## src/rtl/sar_conv_ctrl.sv

```systemverilog
// Conversion sequencer for an asynchronous SAR ADC macro: sampling window, timed
// conversion with abort, and a single-entry valid/ready result register.
module sar_conv_ctrl #(
  parameter int unsigned ADC_BITS       = 8,
  parameter int unsigned SAMPLE_CYCLES  = 4,
  parameter int unsigned TIMEOUT_CYCLES = 64,
  parameter int unsigned CNT_W          = 8
) (
  input  logic                clk,
  input  logic                rst,
  input  logic                start,
  input  logic                cont_en,
  input  logic                compl,
  input  logic [0:ADC_BITS-1] adc_data,
  output logic                sample,
  output logic                adc_rst,
  output logic                busy,
  output logic [ADC_BITS-1:0] out_data,
  output logic                out_valid,
  input  logic                out_ready,
  output logic                err_timeout,
  output logic                err_overrun
);

  typedef enum logic [1:0] {
    IDLE,
    SAMPLE,
    CONVERT,
    CAPTURE
  } state_t;

  localparam logic [CNT_W-1:0] SAMPLE_LAST  = CNT_W'(SAMPLE_CYCLES - 1);
  localparam logic [CNT_W-1:0] TIMEOUT_LAST = CNT_W'(TIMEOUT_CYCLES - 1);

  state_t           state, state_next;
  logic [CNT_W-1:0] cnt, cnt_next;
  logic [1:0]       sync;
  logic             compl_s;
  logic             timeout_next;
  logic             capture;
  logic             overrun;

  always_ff @(posedge clk or negedge rst) begin
    if (!rst) begin
      sync <= '0;
    end else begin
      sync <= {sync[0], compl};
    end
  end

  assign compl_s = sync[1];

  always_ff @(posedge clk or negedge rst) begin
    if (!rst) begin
      state <= IDLE;
      cnt   <= '0;
    end else begin
      state <= state_next;
      cnt   <= cnt_next;
    end
  end

  always_comb begin
    state_next   = state;
    cnt_next     = cnt;
    timeout_next = 1'b0;
    sample       = 1'b0;
    adc_rst      = 1'b0;
    busy         = 1'b1;
    unique case (state)
      IDLE: begin
        adc_rst  = 1'b1;
        busy     = 1'b0;
        cnt_next = '0;
        if (start || cont_en) state_next = SAMPLE;
      end
      SAMPLE: begin
        sample  = 1'b1;
        adc_rst = 1'b1;
        if (cnt == SAMPLE_LAST) begin
          state_next = CONVERT;
          cnt_next   = '0;
        end else begin
          cnt_next = cnt + CNT_W'(1);
        end
      end
      CONVERT: begin
        // End-of-conversion wins over a timeout landing on the same edge.
        if (compl_s) begin
          state_next = CAPTURE;
          cnt_next   = '0;
        end else if (cnt == TIMEOUT_LAST) begin
          state_next   = IDLE;
          cnt_next     = '0;
          timeout_next = 1'b1;
        end else begin
          cnt_next = cnt + CNT_W'(1);
        end
      end
      CAPTURE: begin
        cnt_next   = '0;
        state_next = cont_en ? SAMPLE : IDLE;
      end
      default: begin
        state_next = IDLE;
        cnt_next   = '0;
      end
    endcase
  end

  assign capture = (state == CAPTURE);
  assign overrun = capture && out_valid && !out_ready;

  always_ff @(posedge clk or negedge rst) begin
    if (!rst) begin
      out_data    <= '0;
      out_valid   <= 1'b0;
      err_timeout <= 1'b0;
      err_overrun <= 1'b0;
    end else begin
      err_timeout <= timeout_next;
      err_overrun <= overrun;
      if (capture && !overrun) begin
        // Positional copy: adc_data[0] (MSB) lands in out_data[ADC_BITS-1].
        out_data  <= adc_data;
        out_valid <= 1'b1;
      end else if (out_valid && out_ready) begin
        out_valid <= 1'b0;
      end
    end
  end

endmodule

```

## config.mk

```make
export PLATFORM = asap7
export DESIGN_NAME = sar_conv_ctrl
export DESIGN_NICKNAME = d
export VERILOG_FILES = /design/src/rtl/sar_conv_ctrl.sv
export SDC_FILE = /design/constraint.sdc
export NUM_CORES = 1
export LEC_CHECK = 0
export BUFFER_PORTS_ARGS = -buffer_cell BUFx2_ASAP7_75t_R
export CAP_MARGIN = 20
export CORE_MARGIN = 1.5
export CORE_UTILIZATION = 35
export CORNER = WC
export DETAILED_ROUTE_END_ITERATION = 10
export PLACE_DENSITY = 0.62
export REMOVE_ABC_BUFFERS = 1
export SYNTH_ARGS = -nofsm -noshare
export SYNTH_HDL_FRONTEND = slang
export SYNTH_SLANG_ARGS = --single-unit
```

## constraint.sdc

```tcl
# times in ps, capacitances in fF
create_clock -name clk -period 670 [get_ports clk]
set_clock_uncertainty 20 [all_clocks]
set_input_delay 134 -clock clk [delete_from_list [all_inputs] [get_ports clk]]
set_output_delay 134 -clock clk [all_outputs]
set_load 2 [all_outputs]
```

Word level (Yosys, flattened, before mapping)
Index checks and enable logic that the tools add are counted.

word-level totals
  output and inout port bits = 14
  logic and storage cells = 46
  input bits = 14
  register bits = 23

cells by class
  equality and inequality tests = 8
  reductions and logical operators = 12
  $add $sub $neg = 1
  multiplexer cells = 18

operators with widths
  operator                                                                number
  8-bit two-way mux                                                       3
  8-bit case mux with 3 select lines                                      1
  1-bit two-way mux                                                       9
  8-bit by 1-bit adder with 8-bit output (second input constant)          1
  8-bit by 2-bit equality test with 1-bit output (second input constant)  1
  8-bit by 6-bit equality test with 1-bit output (second input constant)  1
  2-bit two-way mux                                                       4
  2-bit case mux with 4 select lines                                      1
  2-bit equality test (second input constant)                             2
  1-bit logical AND                                                       4
  2-bit != test (second input constant)                                   2
  2-bit OR reduction                                                      2
  3-bit != test (second input constant)                                   1
  3-bit AND reduction                                                     1
  2-bit by 1-bit equality test with 1-bit output (second input constant)  1
  1-bit logical NOT                                                       2
  2-bit logical NOT                                                       1
  2-bit nonzero test                                                      1
  1-bit logical OR                                                        1

Depth between registers and ports, before layout
Gate-level depths: netlist of the first run.

  word-level depth = 6
  gate-level depth with buffers = 5
  gate-level depth less buffers = 4

Least setup slack after synthesis of the first run
OpenSTA, ideal clock, no wires.

  path type = register to register
  from = reg state[1]
  to = reg cnt[6]
  buffers on the path = 1
  arrival time = 348.0 ps
  slack = 266.4 ps
  setup time = 35.6 ps
  data required time = 614.4 ps
  cell stages (with the launch flop) = 6
  period minus slack after synthesis = 403.6 ps
  path through = DFFASRHQNx1 > BUFx2 > INVx1 > AND3x1 > AO32x1 > AND3x1

between the ends
  longest elaborated chain between the ends = 3
  elaborated cells on any way between the ends = 6
  those cells by class = eq/ne: 3; mux: 1; reduce/logical: 2

RTL lines
  item                                                             line  text
  start, declared                                                  35    state_t state, state_next;
  start signal, assigned                                           58    state <= state_next;
  2-bit equality test / 2-bit logical NOT (equally long branches)  70    unique case (state)
  2-bit OR reduction (no line)                                     -
  8-bit case mux with 3 select lines *                             70
  net cnt_next[6]                                                  36    logic [CNT_W-1:0] cnt, cnt_next;
  end signal, assigned                                             59    cnt <= cnt_next;
  end, declared                                                    36

Mark *: on every way through the listed nets, which the timed path passes. The rest lies on a longest branch.
A chain may end at the register's enable or synchronous reset.

Worst setup path in the final report of the first run
  from = reg state[0]
  to = out sample

between the ends
  longest elaborated chain between the ends = 2

RTL lines
  item                                            line  text
  2-bit by 1-bit equality test with 1-bit output  70
  1-bit two-way mux                               70
  end, declared                                   15    output logic sample,

Every way passes these cells.

==> results of run 1 <==
[worst max-delay path, cell delays in order (launching register included)]
cell,delay [ps]
DFFASRHQNx1,142
INVx1,43
AND2x2,45
BUFx2,37
[per-stage QoR]
step,std cells,hold WS [ps],utilization (%),power [mW]
final,200,31.0,46.8,0.116
after detailed placement,196,49.2,45.8,0.100
after floorplan,121,47.2,-,0.0845
after global routing,200,24.3,46.8,0.121
after CTS,200,27.6,46.8,0.118
after global placement,196,49.2,45.8,0.0991
[how the worst max path moves through the flow]
stage	start	end	slack (ps)
after detailed placement	state[1]	cnt[5]	248
after global placement	state[1]	cnt[2]	258
after floorplan	state[1]	cnt[6]	270
after global routing	state[0]	sample	160
final	state[0]	sample	177
after CTS	state[0]	sample	174
[flip-flops by register name, summed over array words and instances, names as in the netlist]
register     flops
out_valid        1
cnt              8
out_data         8
err_overrun      1
sync             2
state            2
err_timeout      1
[cells in the final DEF, fill, tap and decap left out]
cell,instances
TIEHIx1,23
OR4x1,3
AND2x2,10
OR2x2,3
OA21x2,4
DFFASRHQNx1,23
AO21x1,7
AO32x1,1
AND4x1,1
XOR2x2,3
AO22x1,1
BUFx10,1
OR5x1,1
BUFx2,30
NAND2x1,9
NOR2x1,2
OR3x1,5
OA211x2,1
OAI21x1,4
INVx1,16
AND3x1,4
[area by class of cell]
cell class,count,area (µm²)
Tap cell,48,1.40
Multi-Input combinational cell,59,5.74
Clock buffer,4,0.423
Timing Repair Buffer,27,1.97
Fill cell,229,22.7
Sequential cell,23,8.72
Inverter,16,0.700
Tie cell,23,1.01
[Yosys cell counts]
cell         number
AND2x2           10
AND3x1            4
XOR2x2            3
OR4x1             3
NAND2x1           9
OR2x2             3
OA21x2            4
BUFx2             3
AND4x1            1
OR3x1             5
AO21x1            7
DFFASRHQNx1      23
AO22x1            1
TIEHIx1           1
NOR2x1            2
INVx1            16
OAI21x1           4
AO32x1            1
OA211x2           1
OR5x1             1
[layer usage]
metal  vias to the layer above  GRT usage [%]  routed length [µm]
M3                          57           7.55                 129
M7                           -              0                   0
M1                         404              -                   -
M5                           0           1.17                  11
M4                          13           1.40                  23
M6                           0              0                   0
M2                         554           8.16                 115
[power by group through the flow]
stage                     Clock, mW  Combinational (mW)  Sequential, mW
after floorplan                   0              0.0375          0.0470
after CTS                    0.0183              0.0527          0.0466
after global routing         0.0189              0.0549          0.0475
after global placement            0              0.0518          0.0472
after detailed placement          0              0.0525          0.0475
final                        0.0178              0.0520          0.0466
[kinds of logic (layout without fill, tap and decap cells)]
group	after synthesis	count (layout)
flops	23	23
buf+inv	19	47
compound gates	18	18
other cells	1	23
xor+xnor	3	3
simple gates	38	38
==> results.txt, run 1 <==
Buffers on Ports: 27
Final antenna-violating net count: 0
Max IR drop VDD: 1.08 mV
Top-area cell type share of the netlist area: 56.5%
RePlAce Congestion: 0.505
Hold path startpoint: compl
Final setup viols: 0
Hold-fix buffers, CTS: 0
Cell depth of the worst hold path: 1
Seq/Total Area, Yosys: 56.5%
Final HPWL DP: 217 µm
Clk pwr share: 15.3%
HP Class: in2reg
First-pass GRT wire length: 437 µm
Net Sw Power: 0.0428 mW
Cell count after synthesis: 102
Post-CTS sizing: 0
Vias/cell: 5.14
RSZ-0062 raised after global routing: false
Initial DRC Count: 14
Final hold viol count: 0
Worst-case clock buffer depth: 2
Crit path time final: 493 ps
Critical path arrival: 339 ps
Simple-Gate Fraction of Synth Area: 22.1%
Crit Path Class: reg2out
Slew margin rel.: 52.8%
First-pass DRT Iterations: 2
Vias in the first global route: 983
Pwr dens: 5830 nW/µm²
DIE HEIGHT: 9.64 µm
Reg2reg end: cnt[6]
Initial Utilization: 36.1%
DP Area: 19.5 µm²
DP Worst Slack: 248 ps
Area of the core: 42.7 µm²
Largest net degree at the start of global routing: 24
Antenna diodes: 0
Reg power frac: 40.0%
Via count: 1,028
Top post-synthesis cells by area: DFFASRHQNx1 (57%), AND2x2 (5.7%), NAND2x1 (5.1%)
Die area: 92.9 µm²
FP Rows: 24
Die X: 9.64 µm
FF-to-FF setup slack: 236 ps
Fin worst setup slack: 177 ps
Fin crit share: 73.5%
XOR/XNOR share of the synthesized area: 3.12%
Clock-pin slew on the worst setup and hold paths: 61 ps
CP max FO: 7
Worst Setup End Kind: primary output
Final Max Slew Viols: 0
Adder-Cell Fraction of Synth Area: 0%
Num ports: 28
P_leak: 179 nW
Crit path launch type: register
Largest area contributor in the netlist: DFFASRHQNx1
Seq cells post-synth: 23
Ratio of cells with drive above 1 in the final layout: 34.2%
Hold path endpoint: sync[0]
Tot GR Track Use: 3.76%
DRC viols: 0
Outcome: finished, final reports clean
Number of CTS-inserted buffers: 3
Area growth syn-to-layout: 29.4%
Int Pwr: 0.0734 mW
Sw frac: 36.8%
Syn Area/Cell: 0.151 µm²
H-tree depth: 1
Root buffer cell: BUFx2
CTS Sinks: 23
Drt wl/cell: 1.39 µm
Fin nets: 167
Post-synthesis cell area: 15.4 µm²
Setup bufs post-CTS: 0
Cell count of the worst reg-to-reg path: 4
Peak Freq: 2030 MHz
Fin area: 20.0 µm²
Total congestion overflow: 0
Number of max-cap violations: 0
DRT Wirelength: 278 µm
Compound-cell area share of the yosys netlist: 12.0%
Clock Latency Late Sink: 71 ps
YS warnings: 1
Largest family of logic cells by synthesized area: simple AND/OR/NAND/NOR gates
Yosys cell types: 20
Combinational group share of total power: 44.7%
Fin Setup TNS: 0 ps
CTS tree: done
RR Startpoint: state[1]
Slew @ Worst Pin: 151 ps
CP required: 516 ps
Note: power is estimated with default switching activity, not from simulation.
==> inputs of run 2 (changes only) <==
--- a/config.mk
+++ b/config.mk
@@ -11,7 +11,7 @@
 export CORE_UTILIZATION = 35
 export CORNER = WC
 export DETAILED_ROUTE_END_ITERATION = 10
-export PLACE_DENSITY = 0.62
+export PLACE_DENSITY = 0.64
 export REMOVE_ABC_BUFFERS = 1
 export SYNTH_ARGS = -nofsm -noshare
 export SYNTH_HDL_FRONTEND = slang
==> constraint.sdc (replaced) <==
# times in ps, capacitances in fF
create_clock -name clk -period 450 [get_ports clk]
set_clock_uncertainty 20 [all_clocks]
set_input_delay 90 -clock clk [delete_from_list [all_inputs] [get_ports clk]]
set_output_delay 90 -clock clk [all_outputs]
set_load 2 [all_outputs]
==> run 2 against run 1 <==
Count of clock-buffer cells in the layout stayed put. Clock power is 13% higher. Critical endpoint unchanged. Die area stayed put. Flip-flop and latch count stayed put.
==> results.txt, run 2 (synthesis results as in run 1) <==
Initial DRC Count: 21 (+7)
Initial Utilization: 36.1% (unchanged)
Total congestion overflow: 0 (unchanged)
M4 wire length: 23 µm (unchanged)
Pwr dens: 8480 nW/µm² (+45%)
Largest delay share family, worst path: flip-flops
Worst Setup End Kind: primary output
DRC viols: 0 (unchanged)
HP Class: in2async
Multi-input logic area: 5.74 µm² (unchanged)
Drt wl/cell: 1.32 µm (-4.9%)
Slew margin rel.: 53.1% (+0.25 points)
CP required: 340 ps (-176 ps)
Area growth syn-to-layout: 32.3%
DIE HEIGHT: 9.64 µm (unchanged)
RSZ-0062 raised after global routing: false
Crit-path max cell delay: 129 ps (-14 ps)
RR Startpoint: cnt[3]
Vias/cell: 5.27 (+2.6%)
Reg2reg end: cnt[7]
CTS Sinks: 23 (unchanged)
Worst-case clock buffer depth: 2 (unchanged)
Clock-pin slew on the worst setup and hold paths: 56 ps (-6 ps)
Die area: 92.9 µm² (unchanged)
FF/Latch Area: 8.72 µm² (unchanged)
Crit Path Class: reg2out
M2 wire length: 112 µm (-2.6%)
Critical path arrival: 319 ps (-19 ps)
P_leak: 184 nW (+3.0%)
DR WL M3: 127 µm (-1.6%)
CP max FO: 6 (-1)
Final setup viols: 0 (unchanged)
First-pass DRT Iterations: 2 (unchanged)
Fin crit share: 95.4%
Final hold viol count: 0 (unchanged)
Cell count of the worst reg-to-reg path: 4 (unchanged)
Tot GR Track Use: 4.00% (+0.24 points)
Worst Path Buf+Inv: 2 (unchanged)
Final HPWL DP: 216 µm (-0.28%)
Crit path launch type: register
Fin nets: 175 (+4.8%)
FP Rows: 24 (unchanged)
Num ports: 28 (unchanged)
FF-to-FF setup slack: 41 ps (-195 ps)
DRT Wirelength: 275 µm (-1.1%)
Number of CTS-inserted buffers: 3 (unchanged)
Vias in the first global route: 1,044 (+6.2%)
First-pass GRT wire length: 474 µm (+8.5%)
Final antenna-violating net count: 0 (unchanged)
Antenna diodes: 0 (unchanged)
Biggest regs: cnt x8, out_data x8
Max IR drop VDD: 1.56 mV (+44%)
Root buffer cell: BUFx2
Crit-path slowest cell: DFFASRHQNx1
RePlAce Congestion: 0.495 (-2.0%)
Via count: 1,097 (+6.7%)
H-tree depth: 1 (unchanged)
Largest net degree at the start of global routing: 24 (unchanged)
Fin Setup TNS: 0 ps (unchanged)
Most common cell after layout, fill and taps aside: BUFx2
Fin Hold WS: 11.5 ps (-19.5 ps)
Area of the core: 42.7 µm² (unchanged)
Crit path time final: 429 ps
Most frequent cells in the layout: BUFx2 (39), DFFASRHQNx1 (23), TIEHIx1 (23)
Outcome: finished, final reports clean
Peak Freq: 2330 MHz
CTS tree: done
Ratio of cells with drive above 1 in the final layout: 37.5% (+3.3 points)
Crit-path cells: INVx1 -> AND2x2 -> BUFx2
Buffers on Ports: 27 (unchanged)
Slew @ Worst Pin: 150 ps (-0.812 ps)
Number of max-cap violations: 0 (unchanged)
Clock Latency Late Sink: 70 ps (about the same)
Final Max Slew Viols: 0 (unchanged)
Final-layout fill cell count: 252 (+10%)
Die X: 9.64 µm (unchanged)
[run 2: worst reg2reg max path: cells and delay by family (launching register included)]
family	cells	stage delay, ps
XOR/XNOR	1	54
flip-flops	1	118
AND/OR/NAND/NOR	3	192
[run 2: cell type report]
cell class                      instances  area share, %
Timing Repair Buffer                   35           12.5
Multi-Input combinational cell         59           28.1
Tap cell                               48           6.86
Clock buffer                            4           1.43
Tie cell                               23           4.93
Inverter                               16           3.43
Sequential cell                        23           42.7
[run 2: where the power goes]
group          switching, mW  internal, mW  total, mW
combinational         0.0451        0.0429     0.0881
clock                 0.0132       0.00706     0.0202
sequential           0.00629        0.0584     0.0647
total                 0.0645         0.108      0.173
[run 2: worst max-delay path by stage]
stage / startpoint / to / slack (ps) / cells after the start
3_3_place_gp: cnt[3] / cnt[7] / 57 / 4
3_5_place_dp: cnt[3] / cnt[7] / 49 / 4
2_1_floorplan: state[1] / cnt[6] / 50 / 4
6_report: state[0] / sample / 21 / 3
4_1_cts: state[0] / sample / 4 / 3
5_1_grt: state[0] / sample / 8 / 3
[run 2: stage by stage]
stage	setup slack [ps]	cells	power, mW	cell area (µm²)	utilization [%]
after global placement	57.0	200	0.151	19.8	46.4
after floorplan	50.3	121	0.126	16.2	-
after CTS	3.60	205	0.172	20.2	47.3
after detailed placement	49.2	200	0.152	19.8	46.4
final	20.9	208	0.173	20.4	47.8
after global routing	7.74	208	0.181	20.4	47.8
[run 2: per-layer routing]
layer  global-route usage (%)  vias to the layer above  share of wire (%)
M1                          -                      420                  -
M6                          0                        0                  0
M3                       7.72                       56                 46
M4                       1.31                       12                8.4
M7                          0                        -                  0
M2                       8.78                      609                 41
M5                       1.73                        0                4.4
[run 2: what timing repair did]
item                                    in CTS  in global routing
endpoints found under the setup margin       0                  1
setup buffers                                0                  3
hold buffers                                 1                  0
endpoints found under the hold margin        1                  0
gates resized for setup                      0                  0
